## src/rtl/ours_rdy_skid.sv

```systemverilog
// Two-entry valid/ready register slice. Upstream ready comes only from local flops,
// which breaks long combinational ready chains between producer and consumer.
module ours_rdy_skid #(
    parameter int WIDTH       = 32,
    parameter int DATA_RST    = 0,
    parameter int STALL_CNT_W = 8
) (
    input  logic                   clk,
    input  logic                   rstn,
    input  logic                   flush,
    input  logic                   in_valid,
    output logic                   in_ready,
    input  logic [WIDTH-1:0]       in_data,
    output logic                   out_valid,
    input  logic                   out_ready,
    output logic [WIDTH-1:0]       out_data,
    output logic [1:0]             occupancy,
    output logic [STALL_CNT_W-1:0] stall_cnt
);

    typedef enum logic [1:0] {
        EMPTY = 2'd0,
        BUSY  = 2'd1,
        FULL  = 2'd2
    } state_t;

    localparam logic [STALL_CNT_W-1:0] STALL_ONE = {{(STALL_CNT_W-1){1'b0}}, 1'b1};
    localparam logic [STALL_CNT_W-1:0] STALL_MAX = {STALL_CNT_W{1'b1}};

    state_t                   state_q, state_d;
    logic [WIDTH-1:0]         main_q, main_d;
    logic [WIDTH-1:0]         skid_q, skid_d;
    logic [STALL_CNT_W-1:0]   stall_cnt_q, stall_cnt_d;
    logic                     rst_hold_q, rst_hold_d;
    logic                     in_fire;
    logic                     out_fire;

    assign out_valid = (state_q != EMPTY);
    assign in_ready  = (state_q != FULL) & ~rst_hold_q;
    assign occupancy = state_q;
    assign out_data  = main_q;
    assign stall_cnt = stall_cnt_q;

    // in_data only reaches state through in_fire, so an undriven bus is harmless
    assign in_fire  = in_valid & in_ready;
    assign out_fire = out_valid & out_ready;

    always_comb begin
        state_d     = state_q;
        main_d      = main_q;
        skid_d      = skid_q;
        stall_cnt_d = stall_cnt_q;
        rst_hold_d  = 1'b0;

        case (state_q)
            EMPTY: begin
                if (in_fire) begin
                    state_d = BUSY;
                    main_d  = in_data;
                end
            end
            BUSY: begin
                if (in_fire && out_fire) begin
                    main_d = in_data;
                end else if (in_fire) begin
                    state_d = FULL;
                    skid_d  = in_data;
                end else if (out_fire) begin
                    state_d = EMPTY;
                end
            end
            FULL: begin
                if (out_fire) begin
                    state_d = BUSY;
                    main_d  = skid_q;
                end
            end
            default: begin
                state_d = EMPTY;
            end
        endcase

        if (out_valid && !out_ready && (stall_cnt_q != STALL_MAX)) begin
            stall_cnt_d = stall_cnt_q + STALL_ONE;
        end

        // Flush wins over a simultaneous accept; the payload registers keep their contents
        if (flush) begin
            state_d     = EMPTY;
            main_d      = main_q;
            skid_d      = skid_q;
            stall_cnt_d = '0;
        end
    end

    always_ff @(posedge clk) begin
        if (!rstn) begin
            state_q     <= EMPTY;
            stall_cnt_q <= '0;
            rst_hold_q  <= 1'b1;
        end else begin
            state_q     <= state_d;
            stall_cnt_q <= stall_cnt_d;
            rst_hold_q  <= rst_hold_d;
        end
    end

    always_ff @(posedge clk) begin
        if (!rstn) begin
            if (DATA_RST != 0) begin
                main_q <= '0;
                skid_q <= '0;
            end
        end else begin
            main_q <= main_d;
            skid_q <= skid_d;
        end
    end

endmodule

```

## config.mk

```make
export PLATFORM = asap7
export DESIGN_NAME = ours_rdy_skid
export DESIGN_NICKNAME = d
export VERILOG_FILES = /design/src/rtl/ours_rdy_skid.sv
export SDC_FILE = /design/constraint.sdc
export NUM_CORES = 1
export LEC_CHECK = 0
export ABC_AREA = 1
export CAP_MARGIN = 20
export CORE_UTILIZATION = 55
export CORNER = WC
export CTS_CLUSTER_DIAMETER = 40
export DETAILED_ROUTE_END_ITERATION = 10
export DONT_BUFFER_PORTS = 1
export MAX_ROUTING_LAYER = M5
export PLACE_DENSITY = 0.84
export SKIP_CTS_REPAIR_TIMING = 1
export SLEW_MARGIN = 20
export SYNTH_ARGS = -nofsm -noshare
export SYNTH_HDL_FRONTEND = slang
export SYNTH_SLANG_ARGS = --single-unit
```

## constraint.sdc

```tcl
# times in ps, capacitances in fF
create_clock -name clk -period 505 [get_ports clk]
set_input_delay 50.5 -clock clk [delete_from_list [all_inputs] [get_ports clk]]
set_output_delay 50.5 -clock clk [all_outputs]
set_load 1 [all_outputs]
```

## Yosys cells after proc, flatten, opt, wreduce, memory -nomap -nowiden

Cells that the tools add are included.

- Add/sub/neg operators: 1
- Eq/ne operators: 9
- Mux-type cells: 11
- Bitwise operators: 7
- Reduce and logical (&&, ||, !) cells: 11

Operators with widths:

| kind | count |
|---|---|
| 32-bit two-way mux | 3 |
| 32-bit one-hot mux with 3 select lines | 1 |
| 2-bit two-way mux | 5 |
| 2-bit inequality test, second input constant | 5 |
| 8-bit by 1-bit adder with 8-bit output, second input constant | 1 |
| 8-bit inequality test, second input constant | 1 |
| 2-bit one-hot mux with 3 select lines | 1 |
| 6-bit AND reduction | 1 |
| 5-bit AND reduction | 1 |
| 1-bit NOT | 4 |
| 4-bit AND reduction | 1 |
| 1-bit AND | 3 |
| 1-bit logical AND | 3 |
| 3-bit inequality test, second input constant | 1 |
| 3-bit nonzero test | 1 |
| 2-bit by 1-bit equality test with 1-bit output, second input constant | 1 |
| 2-bit equality test, second input constant | 1 |
| 2-bit logical NOT | 1 |
| 2-bit nonzero test | 1 |
| 2-bit OR reduction | 1 |
| 1-bit logical NOT | 1 |
| 1-bit two-way mux | 1 |

- Flip-flop bits (word level): 75
- Output and inout bits: 44

## Longest topological paths before layout

Gate-level depths: netlist of the first run.

- Depth after elaboration: 6
- Depth in mapped cells: 8

## Worst setup path before layout of the first run

No wires, ideal clock.

- Path type: register -> register
- Start point: register state_q[0] (netlist: occupancy[0])
- End point: register main_q[10] (netlist: out_data[10])
- Data arrival time: 338.3 ps
- Required time: 475.0 ps
- Setup slack: 136.7 ps
- Cell stages (with the launch flop): 8
- Buffers on the path: 2
- Clock period less this slack: 368.3 ps
- Path through: DFFHQNx1 INVx2 OA21x2 BUFx6f AOI21x1 BUFx6f OAI21x1 OAI21x1

- Longest elaborated chain between the ends: 6

RTL lines:

| item | line | text |
|---|---|---|
| from (decl) | 30 | `state_t state_q, state_d;` |
| from (signal assigned) | 102 | `state_q <= state_d;` |
| 2-bit inequality test * | 39 | `assign in_ready = (state_q != FULL) & ~rst_hold_q;` |
| 1-bit AND * | 39 |  |
| via in_ready | 12 | `output logic in_ready,` |
| 1-bit AND * | 45 | `assign in_fire = in_valid & in_ready;` |
| 1-bit logical AND | 63 | `if (in_fire && out_fire) begin` |
| 2-bit inequality test (no line) | - |  |
| 6-bit AND reduction (no line) * | - |  |
| to (signal assigned) | 115 | `main_q <= main_d;` |
| to (decl) | 31 | `logic [WIDTH-1:0] main_q, main_d;` |

Mark *: on every way through the listed nets, which the timed path passes. The rest lies on a longest branch.
A chain may end at the register's enable or synchronous reset.

## Worst setup path in the final report of the first run

- Start point: register state_q[0] (netlist: occupancy[0])
- End point: register skid_q[6]

RTL lines:

| item | line | text |
|---|---|---|
| 2-bit nonzero test | 38 | `assign out_valid = (state_q != EMPTY);` |
| via out_valid | 14 | `output logic out_valid,` |
| 1-bit AND | 46 | `assign out_fire = out_valid & out_ready;` |
| 1-bit logical AND | 63 |  |
| 1-bit NOT (no line) | - |  |
| 5-bit AND reduction (no line) | - |  |
| to (signal assigned) | 116 | `skid_q <= skid_d;` |
| to (decl) | 32 | `logic [WIDTH-1:0] skid_q, skid_d;` |

The timed path passes the listed nets, and every way through them passes these cells.

==> impl_metrics.toml, run 1 <==
[die]
die_area_um2 = 139
coreArea_um2 = 91.9
boundaryPins = 81
die_h_um = 11.8
num_rows = 35
initial_utilization_pct = 57.5
fp.dieW_um = 11.8

[power_and_ir_drop]
fin_total_pwr_mw = 0.319
ir_drop_mv = 1.89
total_leakage_power_nw = 748
power_density_nw_per_um2 = 5120

[setup_path]
rr_endpoint = "skid_q[6]"
worstSetupPathDepth = 8
cp-end-kind = "flop"
cp_top_family = "buffers and inverters"
path_buf_inv = 3
crit_fanout = 14
reg2reg_from = "occupancy[0]"
worstPathArrival_ps = 536
required_ps = 579
path_class = "flop to flop"
slowest_stage = "DFFHQNx1"
startpoint = "occupancy[0]"
rrSetupSlack_ps = 43
crit_path_end = "skid_q[6]"
start_kind = "flop"
cpPeakStageDelay_ps = 122
path_cells = "NAND2x1 -> AOI21x1 -> NAND2x2 -> BUFx5 -> NOR2x1 -> BUFx2 -> AOI21x1 -> BUFx2"
r2r_cells = 8

[route]
vias_per_cell = 6.17
drt_iter0_drc = 54
drtAntennaViolNets = 0
firstDrtPassIters = 4
drc = 0
wirelength_um = 914
dr_total_vias = 3541
wl_m3_um = 444
wl_per_cell_um = 1.59
wl_m4_um = 97
wl_m2_um = 325

[placement]
dp_slack_ps = 79.5
place.port_buffers = 0
numPlacedInstances = 457
gp_congestion = 0.572
dp_hpwl_um = 612

[grt]
grt_pass1_vias = 2962
overflow = 0
grt_max_degree = 34
grt_pass1_wl_um = 1330
track_usage_pct = 9.73

[yosys]
synth_xor_area_share_pct = 0.607
ys.flop_type = "DFFHQNx1"
synthSimpleGateAreaFrac_pct = 17.3
synth_top_cell_by_area = "DFFHQNx1"
synth_top_area_share_pct = 41.4
synth_compound_area_share_pct = 30.8
ys_seq_area_share_pct = 41.4
syn_inst = 400
yosysWarnings = 1
synth_comb_area_leader = "compound AO/OA/AOI/OAI gates"
yosysMostFrequentCell = "DFFHQNx1"
postSynthAreaPerCell_um2 = 0.132
synthTopCellsByArea = "DFFHQNx1, OAI21x1, NOR2x1, AOI21x1, AO21x1"
yosys-top-cells-count = "DFFHQNx1, OAI21x1, NOR2x1"
synth_fa_ha_area_share_pct = 0
async_flop_share_pct = 0
synth_seq_cells = 75
synth_cell_types = 23
syn-num-nets = 437
netlist_area_um2 = 52.8

[cells_and_area]
n_antenna_cell = 0
layoutNonFillerInstCount = 574
syn2layout_area_growth_pct = 17.9
finalNetCount = 536
drive_gt1_share_pct = 29.4

[sta]
hold_viol = 0
fin_skew_ps = 9.41
finalCriticalPeriod_ps = 462
fin_tns_setup_ps = 0
fin_crit_sh_pct = 91.4
slew_headroom_pct = 52.6
drv_slew = 0
final.setup.worst_slack_ps = 43.2
worst_pin_slew_ps = 152
max_freq_mhz = 2170
setup-violations-final = 0
rsz0062_at_grt = "false"

[cts]
root_buffer = "BUFx2"
clkTransAtPathRegs_ps = 56
htree_levels = 3
clock_latency_ps = 94
cts_buffer_depth = 2
cts.sinks = 75
cts_made_buffers = 9
cts_tree = "done"

[job]
maxCapViolCount = 0

[hold_path]
hold_path_class = "primary input to flop"

[status]
outcome = "finished, final reports clean"
[routing by layer]
layer	track usage, %	vias up	share of wire, %
M1	-	1476	-
M7	-	-	0
M2	15.4	1849	36
M6	-	0	0
M4	4.04	48	11
M5	3.94	0	5.0
M3	13.7	168	49
[final cells by class]
cell class | instances | area [um2]
tap | 70 | 2.04
sequential | 75 | 21.9
timing repair buffer | 111 | 8.53
clock buffer | 16 | 1.52
inverter | 56 | 2.58
multi-input combinational | 246 | 25.7
fill | 451 | 29.6
[how the worst min path moves through the flow]
stage,to,startpoint,slack (ps),depth (start not counted)
finish,out_data[8],in_data[8],4,4
global route,out_data[26],in_data[26],-3,4
CTS,rst_hold_q,rstn,-70,1
detailed placement,rst_hold_q,rstn,41,1
global placement,rst_hold_q,rstn,41,1
floorplan,rst_hold_q,rstn,40,1
[flip-flops by register name, summed over array words and instances (netlist names)]
register,cells
stall_cnt,8
occupancy,2
rst_hold_q,1
out_data,32
skid_q,32
[placed cells by master (no fill, tap or decap), drive strengths merged]
master,n
OA211,1
NAND3,2
AO31,1
INV,56
BUF,127
NOR3,2
AND2,3
NAND2,18
NOR2,71
AND4,1
XOR2,2
OAI21,72
AO21,33
AOI21,38
OA21,2
DFFHQN,75
[worst reg2reg max path: stages, from the launching register on]
cell	delay, ps
DFFHQNx1	122
NAND2x1	53
AOI21x1	28
NAND2x2	58
BUFx5	75
NOR2x1	24
BUFx2	34
AOI21x1	18
BUFx2	29
[cells by family after synthesis]
kind of cell	count (synthesis)
xor+xnor	2
buf+inv	79
simple gates	97
flops	75
compound gates	147
[stage by stage]
step	cell area [um2]	utilization (%)	hold slack [ps]
floorplan	52.8	-	40.5
global placement	53.4	58.1	40.8
detailed placement	53.4	58.1	41.4
CTS	54.9	59.8	-70.0
global route	62.3	67.8	-3.44
finish	62.3	67.8	3.88
[power by group]
| part | internal, mW | switching, mW | total, mW | leakage, nW |
|---|---|---|---|---|
| logic | 0.0259 | 0.0365 | 0.0629 | 496 |
| clock network | 0.0370 | 0.0448 | 0.0818 | 23.6 |
| registers | 0.167 | 0.00710 | 0.174 | 229 |
| total | 0.230 | 0.0883 | 0.319 | 748 |
(Power assumes the default switching activity.)
==> inputs of run 2 (changes only) <==
Settings changed: CELL_PAD_IN_SITES_DETAIL_PLACEMENT from default to 1, CELL_PAD_IN_SITES_GLOBAL_PLACEMENT from default to 1, CORE_UTILIZATION 55 to 53, PLACE_DENSITY 0.84 to default, PLACE_DENSITY_LB_ADDON from default to 0.08.
==> run 2 against run 1 <==
The run now ends with hold timing unresolved. Design area shrank 0.33%. Clock skew rose by 0.24 ps. Global-route usage grew 0.57 points. Clock-buffer cell count did not move. Sequential power about the same. Largest power group unchanged.
==> impl_metrics.toml, run 2 (synthesis gave the netlist of run 1 again) <==
[power_and_ir_drop]
p_clk_share_pct = 25.8
p_switching_mw = 0.0900
pwr-share-comb_pct = 19.8
switching_share_pct = 28.1
total_leakage_power_nw = 742
power_density_nw_per_um2 = 5170
fin_total_pwr_mw = 0.321
pwr-share-seq_pct = 54.4
ir_drop_mv = 1.86
p_int_mw = 0.230

[setup_path]
path_class = "flop to flop"
worstPathArrival_ps = 544
cp-end-kind = "flop"
required_ps = 582
path_buf_inv = 3
start_kind = "flop"
slowest_stage = "DFFHQNx1"
cpPeakStageDelay_ps = 123
crit_fanout = 48
cp_top_family = "buffers and inverters"
path_cells = "NAND2x1 -> AOI21x1 -> NAND2x2 -> BUFx6f -> NOR2x1 -> BUFx2 -> AOI21x1 -> BUFx2"

[status]
violations = "hold timing"
outcome = "complete, but fails checks"

[sta]
drv_slew = 0
fin_crit_sh_pct = 92.4
worst_pin_slew_ps = 163
max_freq_mhz = 2140
whs_ps = -24.7
rsz0062_at_grt = "false"
fin_skew_ps = 9.65
hold_viol = 7
slew_headroom_pct = 49.2
setup-violations-final = 0
finalCriticalPeriod_ps = 467
fin_tns_setup_ps = 0

[placement]
place.port_buffers = 0
numPlacedInstances = 458
gp_congestion = 0.550
dp_hpwl_um = 674

[route]
wirelength_um = 1030
drc = 0
firstDrtPassIters = 2
drt_iter0_drc = 76
vias_per_cell = 6.21
wl_per_cell_um = 1.79
wl_m2_um = 362
dr_total_vias = 3572
wl_m4_um = 89
drtAntennaViolNets = 0
wl_m3_um = 529

[cells_and_area]
finalNetCount = 535
n_antenna_cell = 0
final_core_util_pct = 64.3
layoutNonFillerInstCount = 575
final_common_cell = "BUFx2"
drive_gt1_share_pct = 29.2
layout_common_cells = "BUFx2, DFFHQNx1, OAI21x1"
syn2layout_area_growth_pct = 17.6

[cts]
cts_tree = "done"
root_buffer = "BUFx2"
cts_buffer_depth = 2
cts_made_buffers = 9
clock_latency_ps = 98
cts.sinks = 75
clkTransAtPathRegs_ps = 57
htree_levels = 3

[grt]
grt_pass1_wl_um = 1450
track_usage_pct = 10.3
overflow = 0
grt_max_degree = 49
grt_pass1_vias = 3080

[die]
boundaryPins = 81
num_rows = 36
die_area_um2 = 144
initial_utilization_pct = 54.7
coreArea_um2 = 96.6
fp.dieW_um = 12.0
die_h_um = 12.0

[hold_path]
hold_path_class = "primary input to flop"

[job]
maxCapViolCount = 0
[run 2: cell count changes in the layout (fill, tap and decap cells not counted), sizes merged]
cell  delta
BUF      -1
[run 2: layout make-up]
type	count	area [um2]
Sequential cell	75	21.9
Fill cell	773	34.5
Inverter	56	2.58
Multi-Input combinational cell	246	25.7
Timing Repair Buffer	110	8.27
Tap cell	72	2.10
Clock buffer	16	1.52
[run 2: worst paths after layout]
| check | start | end | slack (ps) | cells after the start |
|---|---|---|---|---|
| max | occupancy[0] | skid_q[29] | 38 | 8 |
| max reg2reg | occupancy[0] | skid_q[29] | 38 | 8 |
| min | out_ready | occupancy[1] | -25 | 2 |
| min reg2reg | stall_cnt[3] | stall_cnt[3] | 85 | 1 |
[run 2: power by group through the flow]
stage	sequential, mW	combinational, mW	clock [mW]
2_1_floorplan	0.180	0.0486	0
3_3_place_gp	0.180	0.0515	0
3_5_place_dp	0.180	0.0524	0
4_1_cts	0.174	0.0524	0.0837
5_1_grt	0.175	0.0681	0.0893
6_report	0.174	0.0636	0.0828
[run 2: worst reg2reg max path: cells and delay by family, from the launching register on]
family | cells | stage delay, ps
flip-flops | 1 | 123
buffers and inverters | 3 | 144
AND/OR/NAND/NOR | 3 | 134
AO/OA/AOI/OAI | 2 | 45
[run 2: metal layers]
metal | up-vias | global-route usage [%] | part of all wire (%)
M2 | 1897 | 15.0 | 35
M4 | 57 | 4.83 | 8.7
M5 | 0 | 4.46 | 4.5
M1 | 1474 | - | -
M3 | 144 | 14.9 | 52
M6 | 0 | - | 0
M7 | - | - | 0
[run 2: metrics by stage]
step / instance area, um2 / setup WS, ps
floorplan: 52.8 / 137
global placement: 53.2 / 95.3
detailed placement: 53.2 / 85.4
CTS: 54.7 / 72.5
global route: 62.1 / 18.6
finish: 62.1 / 38.3
==> inputs of run 3 (changes only) <==
Settings changed: SETUP_SLACK_MARGIN from default to 40.0.
==> run 3 against run 2 <==
The run still ends with hold timing unresolved. Critical path type unchanged. Die area unchanged. Critical path depth unchanged. Total power down 0.81%. Hold slack better by 14 ps. Worst setup slack better by 22 ps. Via count about the same. Clock skew up 0.41 ps. Highest routed layer unchanged. Largest power group unchanged.
==> impl_metrics.toml, run 3 (synthesis gave the netlist of run 1 again) <==
[grt]
track_usage_pct = 10.3
overflow = 0
grt_pass1_vias = 3080
grt_max_degree = 49
grt_pass1_wl_um = 1450

[setup_path]
crit_path_end = "skid_q[10]"
rr_endpoint = "skid_q[10]"
start_kind = "flop"
startpoint = "occupancy[0]"
crit_fanout = 16
slowest_stage = "DFFHQNx1"
crit_top_cell = "BUFx2"
rrSetupSlack_ps = 61
cpPeakStageDelay_ps = 123
worstPathArrival_ps = 531
path_buf_inv = 3
cp_top_family = "buffers and inverters"
required_ps = 592
path_class = "flop to flop"
r2r_cells = 8
path_cells = "NAND2x1 -> AOI21x1 -> NAND2x2 -> BUFx2 -> NOR2x1 -> BUFx2 -> AOI21x1 -> BUFx2"
worstSetupPathDepth = 8
reg2reg_from = "occupancy[0]"
cp-end-kind = "flop"

[route]
drtAntennaViolNets = 0
wl_m2_um = 372
drc = 0
wirelength_um = 1040
wl_per_cell_um = 1.80
firstDrtPassIters = 3
wl_m3_um = 535
wl_m4_um = 80
vias_per_cell = 6.21
dr_total_vias = 3570
top_layer = "M5"
drt_iter0_drc = 76

[sta]
drv_slew = 0
whs_ps = -11.1
setup-violations-final = 0
hold_viol = 1
final.setup.worst_slack_ps = 60.7
worst_pin_slew_ps = 163
max_freq_mhz = 2250
finalCriticalPeriod_ps = 444
rsz0062_at_grt = "false"
slew_headroom_pct = 49.0
fin_skew_ps = 10.1
fin_tns_setup_ps = 0
fin_crit_sh_pct = 88.0

[placement]
place.port_buffers = 0
gp_congestion = 0.550
dp_hpwl_um = 674
dp_slack_ps = 85.4

[die]
num_rows = 36
coreArea_um2 = 96.6
boundaryPins = 81
die_area_um2 = 144
fp.dieW_um = 12.0
die_h_um = 12.0
initial_utilization_pct = 54.7

[cts]
clkTransAtPathRegs_ps = 58
cts_tree = "done"
cts_buffer_depth = 2
cts.sinks = 75
htree_levels = 3
root_buffer = "BUFx2"
cts_made_buffers = 9
clock_latency_ps = 99

[power_and_ir_drop]
pwr-share-seq_pct = 54.8
p_switching_mw = 0.0889
pwr-share-comb_pct = 19.3
total_leakage_power_nw = 732
p_clk_share_pct = 25.9
power_density_nw_per_um2 = 5130
switching_share_pct = 27.9
fin_total_pwr_mw = 0.318
ir_drop_mv = 1.84
p_int_mw = 0.229

[cells_and_area]
syn2layout_area_growth_pct = 17.6
final_common_cell = "BUFx2"
finalNetCount = 535
n_fill_cell = 765
layout_common_cells = "BUFx2, DFFHQNx1, OAI21x1"
drive_gt1_share_pct = 29.2
n_antenna_cell = 0

[status]
violations = "hold timing"
outcome = "complete, but fails checks"

[job]
maxCapViolCount = 0

[hold_path]
hold_path_class = "primary input to flop"
run 3: cell counts in the layout (fill, tap and decap cells not counted):
No cell type changed its count.
run 3: through the flow:
step | area (um2) | utilization, % | instances | hold slack, ps
CTS | 54.7 | 56.7 | 474 | -76.2
detailed placement | 53.2 | 55.1 | 458 | 42.3
global route | 62.1 | 64.3 | 575 | -24.7
finish | 62.1 | 64.3 | 575 | -11.1
global placement | 53.2 | 55.1 | 458 | 40.9
floorplan | 52.8 | - | 400 | 40.5
run 3: cell type report:
type	instances	area, um2	share of cell area (%)
timing repair buffer	110	8.27	13.3
sequential	75	21.9	35.2
clock buffer	16	1.52	2.44
inverter	56	2.58	4.16
multi-input combinational	246	25.7	41.5
tap	72	2.10	3.38
run 3: worst min-delay path: cells and delay by family:
family,cells,cell delay (ps)
buf+inv,3,67
run 3: how the worst min path moves through the flow:
stage | cells past startpoint | to | startpoint
floorplan | 1 | rst_hold_q | rstn
global placement | 1 | rst_hold_q | rstn
detailed placement | 1 | rst_hold_q | rstn
CTS | 1 | rst_hold_q | rstn
global route | 3 | rst_hold_q | rstn
finish | 3 | rst_hold_q | rstn
run 3: power by group through the flow:
stage | registers [mW] | clock network [mW] | logic (mW)
floorplan | 0.180 | 0 | 0.0486
global placement | 0.180 | 0 | 0.0515
detailed placement | 0.180 | 0 | 0.0524
CTS | 0.174 | 0.0837 | 0.0524
global route | 0.175 | 0.0889 | 0.0660
finish | 0.174 | 0.0823 | 0.0615
run 3: layer usage:
layer	track usage (%)	vias to the layer above
M1	-	1474
M2	15.0	1893
M3	14.9	149
M4	4.83	54
M5	4.46	0
M6	-	0
M7	-	-
